$ cat src/rtl/apb4_mst_seq_pkg.sv
// -----------------------------------------------------------------------------
// apb4_mst_seq_pkg
// Shared definitions for the APB4 master sequencer: default parameter values
// and the transfer FSM state encoding.
//
// Optional feature macro used by this slice: APB4_MST_SEQ_TIMEOUT_EN
// (enables the ACCESS-phase wait limit; see apb4_mst_seq / apb4_mst_seq_tmo).
// -----------------------------------------------------------------------------
package apb4_mst_seq_pkg;

    localparam int unsigned DEF_ADDR_WIDTH     = 32;
    localparam int unsigned DEF_DATA_WIDTH     = 32;
    localparam int unsigned DEF_TIMEOUT_CYCLES = 256;

    typedef enum logic [1:0] {
        ST_IDLE   = 2'd0,
        ST_SETUP  = 2'd1,
        ST_ACCESS = 2'd2,
        ST_RESP   = 2'd3
    } state_e;

endpackage

$ cat src/rtl/apb4_mst_seq_tmo.sv
// -----------------------------------------------------------------------------
// apb4_mst_seq_tmo
// ACCESS-phase cycle counter. Only instantiated when APB4_MST_SEQ_TIMEOUT_EN
// is defined.
//
// Ports:
//   clk_i, rst_n_i - clock, asynchronous active-low reset
//   clr_i          - reload the count to 0 (asserted the cycle before ACCESS)
//   inc_i          - an ACCESS cycle is in progress
//   last_o         - the current ACCESS cycle is the final allowed one
//
// The count equals the number of ACCESS cycles already completed, so last_o
// is high during the TIMEOUT_CYCLES-th ACCESS cycle. The caller gives pready
// priority over last_o in that cycle.
// -----------------------------------------------------------------------------
module apb4_mst_seq_tmo #(
    parameter int unsigned TIMEOUT_CYCLES = 256
) (
    input  logic clk_i,
    input  logic rst_n_i,
    input  logic clr_i,
    input  logic inc_i,
    output logic last_o
);

    localparam int unsigned CNT_W = (TIMEOUT_CYCLES > 1) ? $clog2(TIMEOUT_CYCLES) : 1;
    localparam logic [CNT_W-1:0] CNT_LAST = CNT_W'(TIMEOUT_CYCLES - 1);

    logic [CNT_W-1:0] cnt_q;
    logic [CNT_W-1:0] cnt_d;

    always_comb begin
        cnt_d = cnt_q;
        if (clr_i) begin
            cnt_d = '0;
        end else if (inc_i && (cnt_q != CNT_LAST)) begin
            cnt_d = cnt_q + CNT_W'(1);
        end
    end

    always_ff @(posedge clk_i or negedge rst_n_i) begin
        if (!rst_n_i) begin
            cnt_q <= '0;
        end else begin
            cnt_q <= cnt_d;
        end
    end

    assign last_o = inc_i && (cnt_q == CNT_LAST);

endmodule

$ cat src/rtl/apb4_mst_seq.sv
// -----------------------------------------------------------------------------
// apb4_mst_seq
// Single-outstanding APB4 master sequencer. Accepts one command, runs it as
// an APB SETUP + ACCESS transfer, then presents the result on the response
// channel until it is taken.
//
// Ports:
//   clk_i, rst_n_i               - clock, asynchronous active-low reset
//   cmd_valid_i / cmd_ready_o    - command handshake
//   cmd_write_i, cmd_addr_i, cmd_wdata_i, cmd_strb_i, cmd_prot_i - command
//   rsp_valid_o / rsp_ready_i    - response handshake
//   rsp_rdata_o, rsp_err_o, rsp_tmo_o                            - response
//   paddr_o, pprot_o, psel_o, penable_o, pwrite_o, pwdata_o, pstrb_o - APB req
//   pready_i, prdata_i, pslverr_i                                - APB completion
//
// Handshake rule (cmd and rsp): transfer on a rising edge with valid and
// ready both 1; valid and payload stay stable until then.
//
// Macro APB4_MST_SEQ_TIMEOUT_EN: when defined, an ACCESS phase lasting
// TIMEOUT_CYCLES cycles without pready_i is abandoned and answered with
// rsp_err_o=1, rsp_tmo_o=1, rsp_rdata_o=0. When undefined ACCESS waits
// forever and rsp_tmo_o is 0.
// -----------------------------------------------------------------------------
module apb4_mst_seq
    import apb4_mst_seq_pkg::*;
#(
    parameter int unsigned ADDR_WIDTH     = DEF_ADDR_WIDTH,
    parameter int unsigned DATA_WIDTH     = DEF_DATA_WIDTH,
    parameter int unsigned TIMEOUT_CYCLES = DEF_TIMEOUT_CYCLES
) (
    input  logic                    clk_i,
    input  logic                    rst_n_i,

    input  logic                    cmd_valid_i,
    output logic                    cmd_ready_o,
    input  logic                    cmd_write_i,
    input  logic [ADDR_WIDTH-1:0]   cmd_addr_i,
    input  logic [DATA_WIDTH-1:0]   cmd_wdata_i,
    input  logic [DATA_WIDTH/8-1:0] cmd_strb_i,
    input  logic [2:0]              cmd_prot_i,

    output logic                    rsp_valid_o,
    input  logic                    rsp_ready_i,
    output logic [DATA_WIDTH-1:0]   rsp_rdata_o,
    output logic                    rsp_err_o,
    output logic                    rsp_tmo_o,

    output logic [ADDR_WIDTH-1:0]   paddr_o,
    output logic [2:0]              pprot_o,
    output logic                    psel_o,
    output logic                    penable_o,
    output logic                    pwrite_o,
    output logic [DATA_WIDTH-1:0]   pwdata_o,
    output logic [DATA_WIDTH/8-1:0] pstrb_o,
    input  logic                    pready_i,
    input  logic [DATA_WIDTH-1:0]   prdata_i,
    input  logic                    pslverr_i
);

    localparam int unsigned STRB_WIDTH = DATA_WIDTH / 8;

    state_e state_q;
    state_e state_d;

    // Low during reset and for the first cycle after release, so cmd_ready_o
    // only rises once reset has been released.
    logic live_q;

    // Captured command
    logic                  wr_q;
    logic [ADDR_WIDTH-1:0] addr_q;
    logic [DATA_WIDTH-1:0] wdata_q;
    logic [STRB_WIDTH-1:0] strb_q;
    logic [2:0]            prot_q;

    // Captured response
    logic [DATA_WIDTH-1:0] rdata_q;
    logic                  err_q;

    logic cmd_accept;
    logic access_done;
    logic tmo_hit;

    assign cmd_accept  = cmd_valid_i && (state_q == ST_IDLE) && live_q;
    assign access_done = (state_q == ST_ACCESS) && pready_i;

`ifdef APB4_MST_SEQ_TIMEOUT_EN
    logic tmo_q;
    logic tmo_last;

    apb4_mst_seq_tmo #(
        .TIMEOUT_CYCLES (TIMEOUT_CYCLES)
    ) u_tmo (
        .clk_i   (clk_i),
        .rst_n_i (rst_n_i),
        .clr_i   (state_q == ST_SETUP),
        .inc_i   (state_q == ST_ACCESS),
        .last_o  (tmo_last)
    );

    // pready_i on the final allowed cycle completes the transfer normally.
    assign tmo_hit = tmo_last && !pready_i;
`else
    assign tmo_hit = 1'b0;
    wire unused_cfg = (TIMEOUT_CYCLES == 0);
`endif

    // ---------------------------------------------------------------- state
    always_ff @(posedge clk_i or negedge rst_n_i) begin
        if (!rst_n_i) begin
            state_q <= ST_IDLE;
            live_q  <= 1'b0;
        end else begin
            state_q <= state_d;
            live_q  <= 1'b1;
        end
    end

    // ----------------------------------------------------------- next state
    always_comb begin
        state_d = state_q;
        case (state_q)
            ST_IDLE:   if (cmd_accept)               state_d = ST_SETUP;
            ST_SETUP:                                state_d = ST_ACCESS;
            ST_ACCESS: if (access_done || tmo_hit)   state_d = ST_RESP;
            ST_RESP:   if (rsp_ready_i)              state_d = ST_IDLE;
            default:                                 state_d = ST_IDLE;
        endcase
    end

    // ------------------------------------------------------------- datapath
    always_ff @(posedge clk_i or negedge rst_n_i) begin
        if (!rst_n_i) begin
            wr_q    <= 1'b0;
            addr_q  <= '0;
            wdata_q <= '0;
            strb_q  <= '0;
            prot_q  <= '0;
        end else if (cmd_accept) begin
            wr_q    <= cmd_write_i;
            addr_q  <= cmd_addr_i;
            wdata_q <= cmd_wdata_i;
            // Reads never carry strobes onto the bus.
            strb_q  <= cmd_write_i ? cmd_strb_i : '0;
            prot_q  <= cmd_prot_i;
        end
    end

    always_ff @(posedge clk_i or negedge rst_n_i) begin
        if (!rst_n_i) begin
            rdata_q <= '0;
            err_q   <= 1'b0;
        end else if (access_done) begin
            rdata_q <= wr_q ? '0 : prdata_i;
            err_q   <= pslverr_i;
        end else if (tmo_hit) begin
            rdata_q <= '0;
            err_q   <= 1'b1;
        end
    end

`ifdef APB4_MST_SEQ_TIMEOUT_EN
    always_ff @(posedge clk_i or negedge rst_n_i) begin
        if (!rst_n_i) begin
            tmo_q <= 1'b0;
        end else if (access_done) begin
            tmo_q <= 1'b0;
        end else if (tmo_hit) begin
            tmo_q <= 1'b1;
        end
    end
`endif

    // -------------------------------------------------------------- outputs
    // Every output is gated by state so IDLE/RESP/reset leave the bus at 0
    // and the response channel at 0 outside RESP.
    always_comb begin
        logic on_bus;
        on_bus      = (state_q == ST_SETUP) || (state_q == ST_ACCESS);

        cmd_ready_o = live_q && (state_q == ST_IDLE);

        psel_o      = on_bus;
        penable_o   = (state_q == ST_ACCESS);
        paddr_o     = on_bus ? addr_q : '0;
        pprot_o     = on_bus ? prot_q : '0;
        pwrite_o    = on_bus && wr_q;
        pwdata_o    = (on_bus && wr_q) ? wdata_q : '0;
        pstrb_o     = on_bus ? strb_q : '0;

        rsp_valid_o = (state_q == ST_RESP);
        rsp_rdata_o = (state_q == ST_RESP) ? rdata_q : '0;
        rsp_err_o   = (state_q == ST_RESP) && err_q;
    end

`ifdef APB4_MST_SEQ_TIMEOUT_EN
    assign rsp_tmo_o = (state_q == ST_RESP) && tmo_q;
`else
    assign rsp_tmo_o = 1'b0;
`endif

endmodule
$ cat config.mk
export PLATFORM = ihp-sg13g2
export DESIGN_NAME = apb4_mst_seq
export DESIGN_NICKNAME = d
export VERILOG_FILES = /design/src/rtl/apb4_mst_seq_pkg.sv /design/src/rtl/apb4_mst_seq_tmo.sv /design/src/rtl/apb4_mst_seq.sv
export SDC_FILE = /design/constraint.sdc
export NUM_CORES = 1
export LEC_CHECK = 0
export BUFFER_PORTS_ARGS = -buffer_cell sg13g2_buf_2
export CAP_MARGIN = 40
export CORE_MARGIN = 25
export CORE_UTILIZATION = 49
export CTS_BUF_LIST = sg13g2_buf_4 sg13g2_buf_8 sg13g2_buf_16
export CTS_CLUSTER_SIZE = 7
export DETAILED_ROUTE_END_ITERATION = 10
export GPL_ROUTABILITY_DRIVEN = 0
export PLACE_DENSITY_LB_ADDON = 0.1
export SETUP_SLACK_MARGIN = 0.4
export SLEW_MARGIN = 10
export SYNTH_ARGS = -nofsm -noshare
export SYNTH_HDL_FRONTEND = slang
export SYNTH_SLANG_ARGS = --single-unit
$ cat constraint.sdc
create_clock -name clk_i -period 1.41 [get_ports clk_i]
set_input_delay 0.282 -clock clk_i [delete_from_list [all_inputs] [get_ports clk_i]]
set_output_delay 0.282 -clock clk_i [all_outputs]
set_load 0.05 [all_outputs]
* Word level (Yosys, flattened, before mapping) *
Index checks and enable logic that the tools add are counted.

word-level totals
  bits in registers = 108
  logic and storage cells = 37
  bits of input ports = 110

operators by class
  reductions and logical operators = 9
  muxes and demuxes = 13
  equality and inequality tests = 6

operators with widths
  operator            count
  $mux 32             5
  $mux 4              2
  $pmux 2 s4          1
  $logic_and 1x1->1   6
  $mux 2              3
  $eq 2x2->1 const B  2
  $ne 2x1->1 const B  2
  $mux 3              1
  $reduce_and 3->1    1
  $eq 2x1->1 const B  1
  $logic_not 2->1     1
  $ne 2x2->1 const B  1
  $logic_or 1x1->1    1
  $mux 1              1

* Logic depth before layout (Yosys ltp) *
Gate-level depths: netlist (run 1).

  depth in word-level cells = 5
  depth in mapped cells = 6
  depth with buffers taken out = 3

* Worst setup path before layout (run 1) *
No wires, ideal clock.

  path kind = flip-flop to output port
  start = reg state_q[0]
  end = out pwdata_o[22]
  path buffers = 2
  arrival time = 0.994 ns
  cell stages (with the launch flop) = 6
  slack = 0.134 ns
  required time = 1.128 ns
  cell sequence = dfrbpq_1 > xor2_1 > and2_1 > buf_2 > buf_2 > and2_1

between the ends
  longest elaborated chain between the ends = 4

ends and longest elaborated chain
  item                                             RTL line             RTL
  start, declared                                  apb4_mst_seq.sv:62   state_e state_q;
  start signal, assigned                           apb4_mst_seq.sv:114  state_q <= state_d;
  $eq 2x1->1 / $eq 2x2->1 (equally long branches)  apb4_mst_seq.sv:179  on_bus = (state_q == ST_SETUP) || (state_q == ST_ACCESS);
  $logic_or 1x1->1 (*)                             apb4_mst_seq.sv:179
  $logic_and 1x1->1 (*)                            --
  via pwrite_o                                     apb4_mst_seq.sv:52   output logic pwrite_o,
  $mux 32 (*)                                      apb4_mst_seq.sv:188  pwdata_o = (on_bus && wr_q) ? wdata_q : '0;
  end, declared                                    apb4_mst_seq.sv:53   output logic [DATA_WIDTH-1:0] pwdata_o,

Mark *: on every way through the listed nets, which the timed path passes. The rest lies on a longest branch.

* Worst setup path after layout (run 1) *
  start = reg state_q[1]
  end = out paddr_o[9]

between the ends
  longest elaborated chain between the ends = 3

ends and longest elaborated chain
  item                                             RTL line             RTL
  $eq 2x1->1 / $eq 2x2->1 (equally long branches)  apb4_mst_seq.sv:179
  $logic_or 1x1->1 (*)                             apb4_mst_seq.sv:179
  $mux 32 (*)                                      apb4_mst_seq.sv:185  paddr_o = on_bus ? addr_q : '0;
  end, declared                                    apb4_mst_seq.sv:48   output logic [ADDR_WIDTH-1:0] paddr_o,

Every way passes the cells marked *; elsewhere a longest branch is shown, timed or not.

==> flow_summary.yaml, run 1 <==
outcome:
  outcome: "finished, violations left"
  violations: "fanout limit, setup timing"
critical_path:
  cp.arrival_ns: 1.46
  r2r-end: "rdata_q[23]$_DFFE_PN0P_"
  crit_top_cell: "buf_8"
  crit_fanout: 8
  critPathSlowestCell: "dfrbpq_2"
  cp-start-kind: "register"
  r2r_start: "state_q[1]$_DFFE_PN0P_"
  slowest_delay_ns: 0.20
  worstSetupEndpointType: "output pin"
  crit_type: "reg -> out"
  rrSetupSlack_ns: 0.16
  worstPathCellList: "xor2_1, buf_2, buf_8, buf_4, and2_2, buf_8"
  crit_required_ns: 1.13
  reg2regPathDepth: 8
yosys:
  synthesis.nets: 541
  yosys_warnings: 1
  synth_area_sq_um: 8805
  seq_area_frac_synth_pct: 60.09
  synth_cell_type_count: 17
  ys_top_cells_by_area: "dfrbpq_1 60%, mux2_1 15%, and2_1 11%"
  syn_area_per_cell_sq_um: 20.43
  synth_seq_cells: 108
  synthCells: 431
  synth_area_leader_cell: "dfrbpq_1"
  yosysTopAreaCellShare_pct: 60.09
detailed_routing:
  drt-total-wl_um: 36340
  remaining_drc_errors: 0
  first_pass_iters: 5
  dr.first_iter.drc_count: 561
  via_per_inst: 6.438
  ant_nets: 0
  avgRoutedWirePerCell_um: 43.57
  via_count: 5369
cts:
  cts_tree: "built"
  clkLatencyLatePin_ns: 0.47
  clock_sinks: 108
  htreeDepth: 4
  cts-buffers-inserted: 17
  clk_path_buf_depth: 2
  path_clk_slew_ns: 0.04
  clock-root-buffer: "buf_4"
global_routing:
  grt-ovfl-total: 0
  grt_max_degree: 17
  grt_pass1_wl_um: 38080
  grt_util_all_layers_pct: 10.36
  grt_antenna_before_repair: 0
  grt_pass1_vias: 4766
floorplan:
  die_h_um: 184.1
  die_w_um: 184.1
  placementRows: 35
  dieArea_sq_um: 33870
  tap_cells: 0
  io_pins: 220
  initial_utilization_pct: 49.88
  coreArea_sq_um: 17650
final_layout:
  drive_above_1_share_pct: 49.76
  layout_commonest_cell: "buf_8"
  syn2layout_area_growth_pct: 92.46
  n_antenna_cell: 0
  layout_common_cells: "130 x buf_8, 118 x buf_2, 106 x dfrbpq_1"
  final_cells: 834
  nets: 931
placement:
  numPortBuffers: 218
  dp_hpwl_um: 17950
  dp.cells: 683
sta:
  clock_skew_ns: 0.005137
  fin_ws_ns: -0.3361
  setup_viol: 109
  fanout_violations: 1
  timing.final.crit_share_pct: 123.8
  slew_headroom_pct: 86.68
  hold_viol_final: 0
  rsz0062_at_grt: "yes"
  max_freq_mhz: 572.7
  holdWs_ns: 0.01510
  min_period_ns: 1.746
  maxSlewViolCount: 0
  tightest_slew_ns: 0.3339
power_and_ir_drop:
  power_density_nw_per_um2: 1219
  p_leak_uw: 0.3465
  irDropWorstVdd_mv: 16.21
min_path:
  hp-class: "in -> reg"
  min-delay-start: "cmd_wdata_i[18]"
  whs_path_depth: 2
  whs_endpoint: "wdata_q[18]$_DFFE_PN0P_"
flow_run:
  maxCapViolCount: 0
Yosys cell counts, drive strengths merged:
cell type,n
nor2b,1
dfrbpq,108
o21ai,32
xor2,1
nand2,32
nand2b,33
buf,33
and2,111
nand3b,2
and3,1
a21oi,1
mux2,73
tielo,1
nor2,1
tiehi,1
kinds of logic after synthesis:
kind of cell    share of synthesized area (%)
simple gates                            18.09
flops                                   60.09
mux                                     15.04
buf+inv                                 3.050
other cells                            0.1648
xor+xnor                               0.1648
compound gates                          3.400
registers in the layout (all words and copies together), names as in the netlist:
| signal | flops |
|---|---|
| prot_q | 3 |
| addr_q | 32 |
| err_q | 1 |
| rdata_q | 32 |
| live_q | 1 |
| wdata_q | 32 |
| state_q | 2 |
| wr_q | 1 |
| strb_q | 4 |
cell type report:
class                      instances  area, sq um
multi-input combinational        288         3449
timing repair buffer             404         7366
fill                             232        707.6
tie                                2        14.52
clock inverter                    15        81.65
sequential                       108         5294
clock buffer                      17        740.3
worst max path at each step:
stage | startpoint | to | cells past startpoint
after floorplan | state_q[1]$_DFFE_PN0P_ | pwdata_o[22] | 5
final | state_q[1]$_DFFE_PN0P_ | paddr_o[9] | 6
after CTS | state_q[0]$_DFFE_PN0P_ | pwdata_o[0] | 6
after global placement | state_q[1]$_DFFE_PN0P_ | pwdata_o[28] | 6
after global routing | state_q[1]$_DFFE_PN0P_ | paddr_o[23] | 7
after detailed placement | state_q[1]$_DFFE_PN0P_ | pwdata_o[22] | 6
repair_timing:
| action | in CTS | in global routing |
|---|---|---|
| hold buffers | 66 | 25 |
| setup buffers | 10 | 18 |
| pin swaps | 3 | 33 |
| resized for setup | 276 | 112 |
| setup endpoints to repair | 176 | 204 |
| endpoints found under the hold margin | 66 | 25 |
through the flow:
| step | area, sq um | setup slack (ns) | TNS, ns | util, % | power (uW) |
|---|---|---|---|---|---|
| after floorplan | 9081 | 0.3238 | 0 | - | 11090 |
| after global placement | 11250 | 0.1322 | 0 | 63.73 | 12740 |
| after detailed placement | 11250 | 0.1163 | 0 | 63.73 | 12840 |
| after CTS | 15260 | -0.2100 | -15.76 | 86.45 | 18480 |
| after global routing | 16950 | -0.4322 | -36.92 | 95.99 | 21210 |
| final | 16950 | -0.3361 | -27.56 | 95.99 | 20650 |
critical path: cells and delay by family (launching register included):
kind	cells	cell delay, ns
xor gates and xnor gates	1	0.19
DFF	1	0.20
buffers and inverters	4	0.47
and+or+nand+nor	1	0.14
power by group:
part	internal (uW)	switching [uW]	total [uW]
clock network	1770	996	2760
registers	6090	669	6760
logic	6050	5080	11100
routing by layer:
layer	track usage, %	vias up	routed length (um)
Metal3	14.73	313	13250
Metal5	0	-	43
Metal4	0.1063	5	2182
Metal1	-	2295	-
Metal2	28.14	2756	20870
No activity file was read; power rests on OpenSTA's default activity.
==> inputs of run 2 (changes only) <==
--- a/config.mk
+++ b/config.mk
@@ -5,10 +5,11 @@
 export SDC_FILE = /design/constraint.sdc
 export NUM_CORES = 1
 export LEC_CHECK = 0
+export ABC_AREA = 1
 export BUFFER_PORTS_ARGS = -buffer_cell sg13g2_buf_2
 export CAP_MARGIN = 40
 export CORE_MARGIN = 25
-export CORE_UTILIZATION = 49
+export CORE_UTILIZATION = 52
 export CTS_BUF_LIST = sg13g2_buf_4 sg13g2_buf_8 sg13g2_buf_16
 export CTS_CLUSTER_SIZE = 7
 export DETAILED_ROUTE_END_ITERATION = 10
==> flow_summary.yaml, run 2 <==
outcome:
  outcome: "finished, violations left"
  violations: "fanout limit, setup timing"
global_routing:
  grt_util_all_layers_pct: 10.23
  grt_antenna_before_repair: 0
  grt-ovfl-total: 0
  grt_pass1_wl_um: 41980
  grt_pass1_vias: 5587
  grt_max_degree: 17
power_and_ir_drop:
  irDropWorstVdd_mv: 16.95
  power_density_nw_per_um2: 1205
  p_leak_uw: 0.4216
critical_path:
  cp.arrival_ns: 1.22
  reg2regPathDepth: 10
  crit_top_cell: "buf_8"
  worstPathCellList: "xnor2_1, buf_2, inv_8, nand2_2, buf_8, buf_16, nor2b_2, buf_8"
  cp-start-kind: "register"
  crit_fanout: 8
  rrSetupSlack_ns: 0.25
  r2r-end: "addr_q[26]$_DFFE_PN0P_"
  slowest_delay_ns: 0.19
  crit_type: "reg -> out"
  crit_required_ns: 1.13
  worstSetupEndpointType: "output pin"
  r2r_start: "state_q[1]$_DFFE_PN0P_"
  critPathSlowestCell: "dfrbpq_2"
min_path:
  whs_path_depth: 3
  whs_endpoint: "rdata_q[24]$_DFFE_PN0P_"
  hp-class: "in -> reg"
  min-delay-start: "prdata_i[24]"
detailed_routing:
  remaining_drc_errors: 0
  first_pass_iters: 5
  ant_nets: 0
  top_signal_layer_used: "Metal5"
  dr.first_iter.drc_count: 326
  avgRoutedWirePerCell_um: 30.78
  wl_metal2_um: 16010
  via_count: 5315
  wl_metal4_um: 777
  via_per_inst: 5.709
  wl_metal3_um: 11840
  drt-total-wl_um: 28650
sta:
  maxSlewViolCount: 0
  fin_ws_ns: -0.08774
  hold_viol_final: 0
  finalSetupTns_ns: -5.109
  setup_viol: 99
  timing.final.crit_share_pct: 106.2
  max_freq_mhz: 667.7
  tightest_slew_ns: 0.2288
  rsz0062_at_grt: "yes"
  clock_skew_ns: 0.01465
  min_period_ns: 1.498
  slew_headroom_pct: 90.88
  fanout_violations: 1
yosys:
  synthesis.nets: 721
  yosysTopAreaCellShare_pct: 50.82
  yosysMostFrequentCell: "nand2_2"
  synth_seq_cells: 108
  yosys_warnings: 1
  ys_top_cells_by_area: "dfrbpq_1 51%, nand2_2 15%, nor2b_1 9.1%"
  synthTopCellsByCount: "139 x nand2_2, 108 x dfrbpq_1, 105 x nor2b_1"
  synthCells: 611
  syn_area_per_cell_sq_um: 17.04
  synth_area_leader_cell: "dfrbpq_1"
  synth_area_sq_um: 10410
  synth_ff_type: "dfrbpq_1"
  synth_cell_type_count: 21
  seq_area_frac_synth_pct: 50.82
cts:
  cts-buffers-inserted: 17
  path_clk_slew_ns: 0.03
  clk_path_buf_depth: 2
  clock_sinks: 108
  htreeDepth: 4
  clock-root-buffer: "buf_8"
  cts_tree: "built"
  clkLatencyLatePin_ns: 0.30
final_layout:
  layout_common_cells: "144 x buf_8, 140 x nand2_2, 131 x buf_2"
  nets: 1039
  syn2layout_area_growth_pct: 58.91
  drive_above_1_share_pct: 61.76
  reg.largest.list: "addr_q x32, rdata_q x32, wdata_q x32"
  nFillCells: 649
  n_antenna_cell: 0
  layout_commonest_cell: "buf_8"
  final_cells: 931
placement:
  dp.cells: 880
  numPortBuffers: 218
  dp_hpwl_um: 21030
floorplan:
  die_h_um: 191.5
  placementRows: 37
  dieArea_sq_um: 36670
  die_w_um: 191.5
  coreArea_sq_um: 19670
  initial_utilization_pct: 52.93
  io_pins: 220
  tap_cells: 0
flow_run:
  maxCapViolCount: 0
## run 2: cell count changes in the layout (fill, tap and decap cells not counted), moves of 7 or more
cell | previous run | this run
buf_1 | 30 | 52
nor2b_2 | 0 | 105
nand4_1 | 0 | 68
nand2b_1 | 33 | 1
dlygate4sd3_1 | 91 | 0
nand2_2 | 7 | 140
mux2_1 | 73 | 0
buf_8 | 130 | 144
buf_16 | 49 | 30
nand2_1 | 25 | 76
buf_4 | 3 | 17
and2_2 | 104 | 0
buf_2 | 118 | 131
and2_1 | 7 | 0
## run 2: final cells by class
cell class / instances / area, sq um / share of cell area (%)
clock buffer: 17 / 749.3 / 4.530
clock inverter: 4 / 21.77 / 0.1316
inverter: 10 / 74.39 / 0.4497
multi-input combinational: 433 / 4567 / 27.60
sequential: 108 / 5296 / 32.01
tie: 2 / 14.52 / 0.08774
timing repair buffer: 357 / 5821 / 35.18
## run 2: worst max-delay path: cells and delay by family (launching register included)
| family | cells | cell delay (ns) |
|---|---|---|
| flops | 1 | 0.19 |
| buf+inv | 5 | 0.46 |
| simple gates | 2 | 0.16 |
| xor+xnor | 1 | 0.11 |
## run 2: routing by layer
metal   track usage, %  up-vias
Metal1               -     2715
Metal2           26.77     2465
Metal3           15.25      133
Metal4          0.2080        2
Metal5               0        -
## run 2: cells by family (layout without fill, tap and decap cells)
kind of cell              Yosys count  count (layout)  share of synthesized area, %
AOI/OAI and AO/OA                  33              33                         2.876
DFF                               108             108                         50.82
and+or+nand+nor                   399             399                         37.16
buffers and inverters              68             388                         8.871
xor gates and xnor gates            1               1                        0.1394
other                               2               2                        0.1394
## run 2: per-stage QoR
step	area, sq um	total power [uW]	hold slack [ns]	utilization (%)	setup WS (ns)
after global routing	16540	20670	0.1196	84.11	-0.2097
after detailed placement	12880	13430	0.2794	65.46	0.04828
after floorplan	10820	11760	0.2662	-	0.2109
after global placement	12880	13290	0.2760	65.46	0.08529
final	16540	19940	0.1564	84.11	-0.08774
after CTS	15940	19060	0.1394	81.04	-0.04770
## run 2: worst max path at each step
stage,slack (ns),to,cells past startpoint,start
6_report,-0.09,pwdata_o[1],8,state_q[1]$_DFFE_PN0P_
5_1_grt,-0.21,pwdata_o[1],8,state_q[1]$_DFFE_PN0P_
4_1_cts,-0.05,pwdata_o[17],8,state_q[0]$_DFFE_PN0P_
3_5_place_dp,0.05,pstrb_o[1],5,state_q[1]$_DFFE_PN0P_
3_3_place_gp,0.09,pstrb_o[1],5,state_q[1]$_DFFE_PN0P_
2_1_floorplan,0.21,pwdata_o[10],7,state_q[0]$_DFFE_PN0P_
## run 2: report_power, final
part	switching, uW	total [uW]	internal (uW)
clock	871	2580	1710
combinational	4850	10800	5900
sequential	580	6600	6020
total	6300	19900	13600
## run 2: repair_timing
item | CTS | global route
endpoints found under the hold margin | 0 | 0
setup endpoints to repair | 199 | 214
setup buffers | 17 | 13
hold buffers | 0 | 0
resized for setup | 295 | 63
gates cloned | 0 | 0
pin swaps | 10 | 19
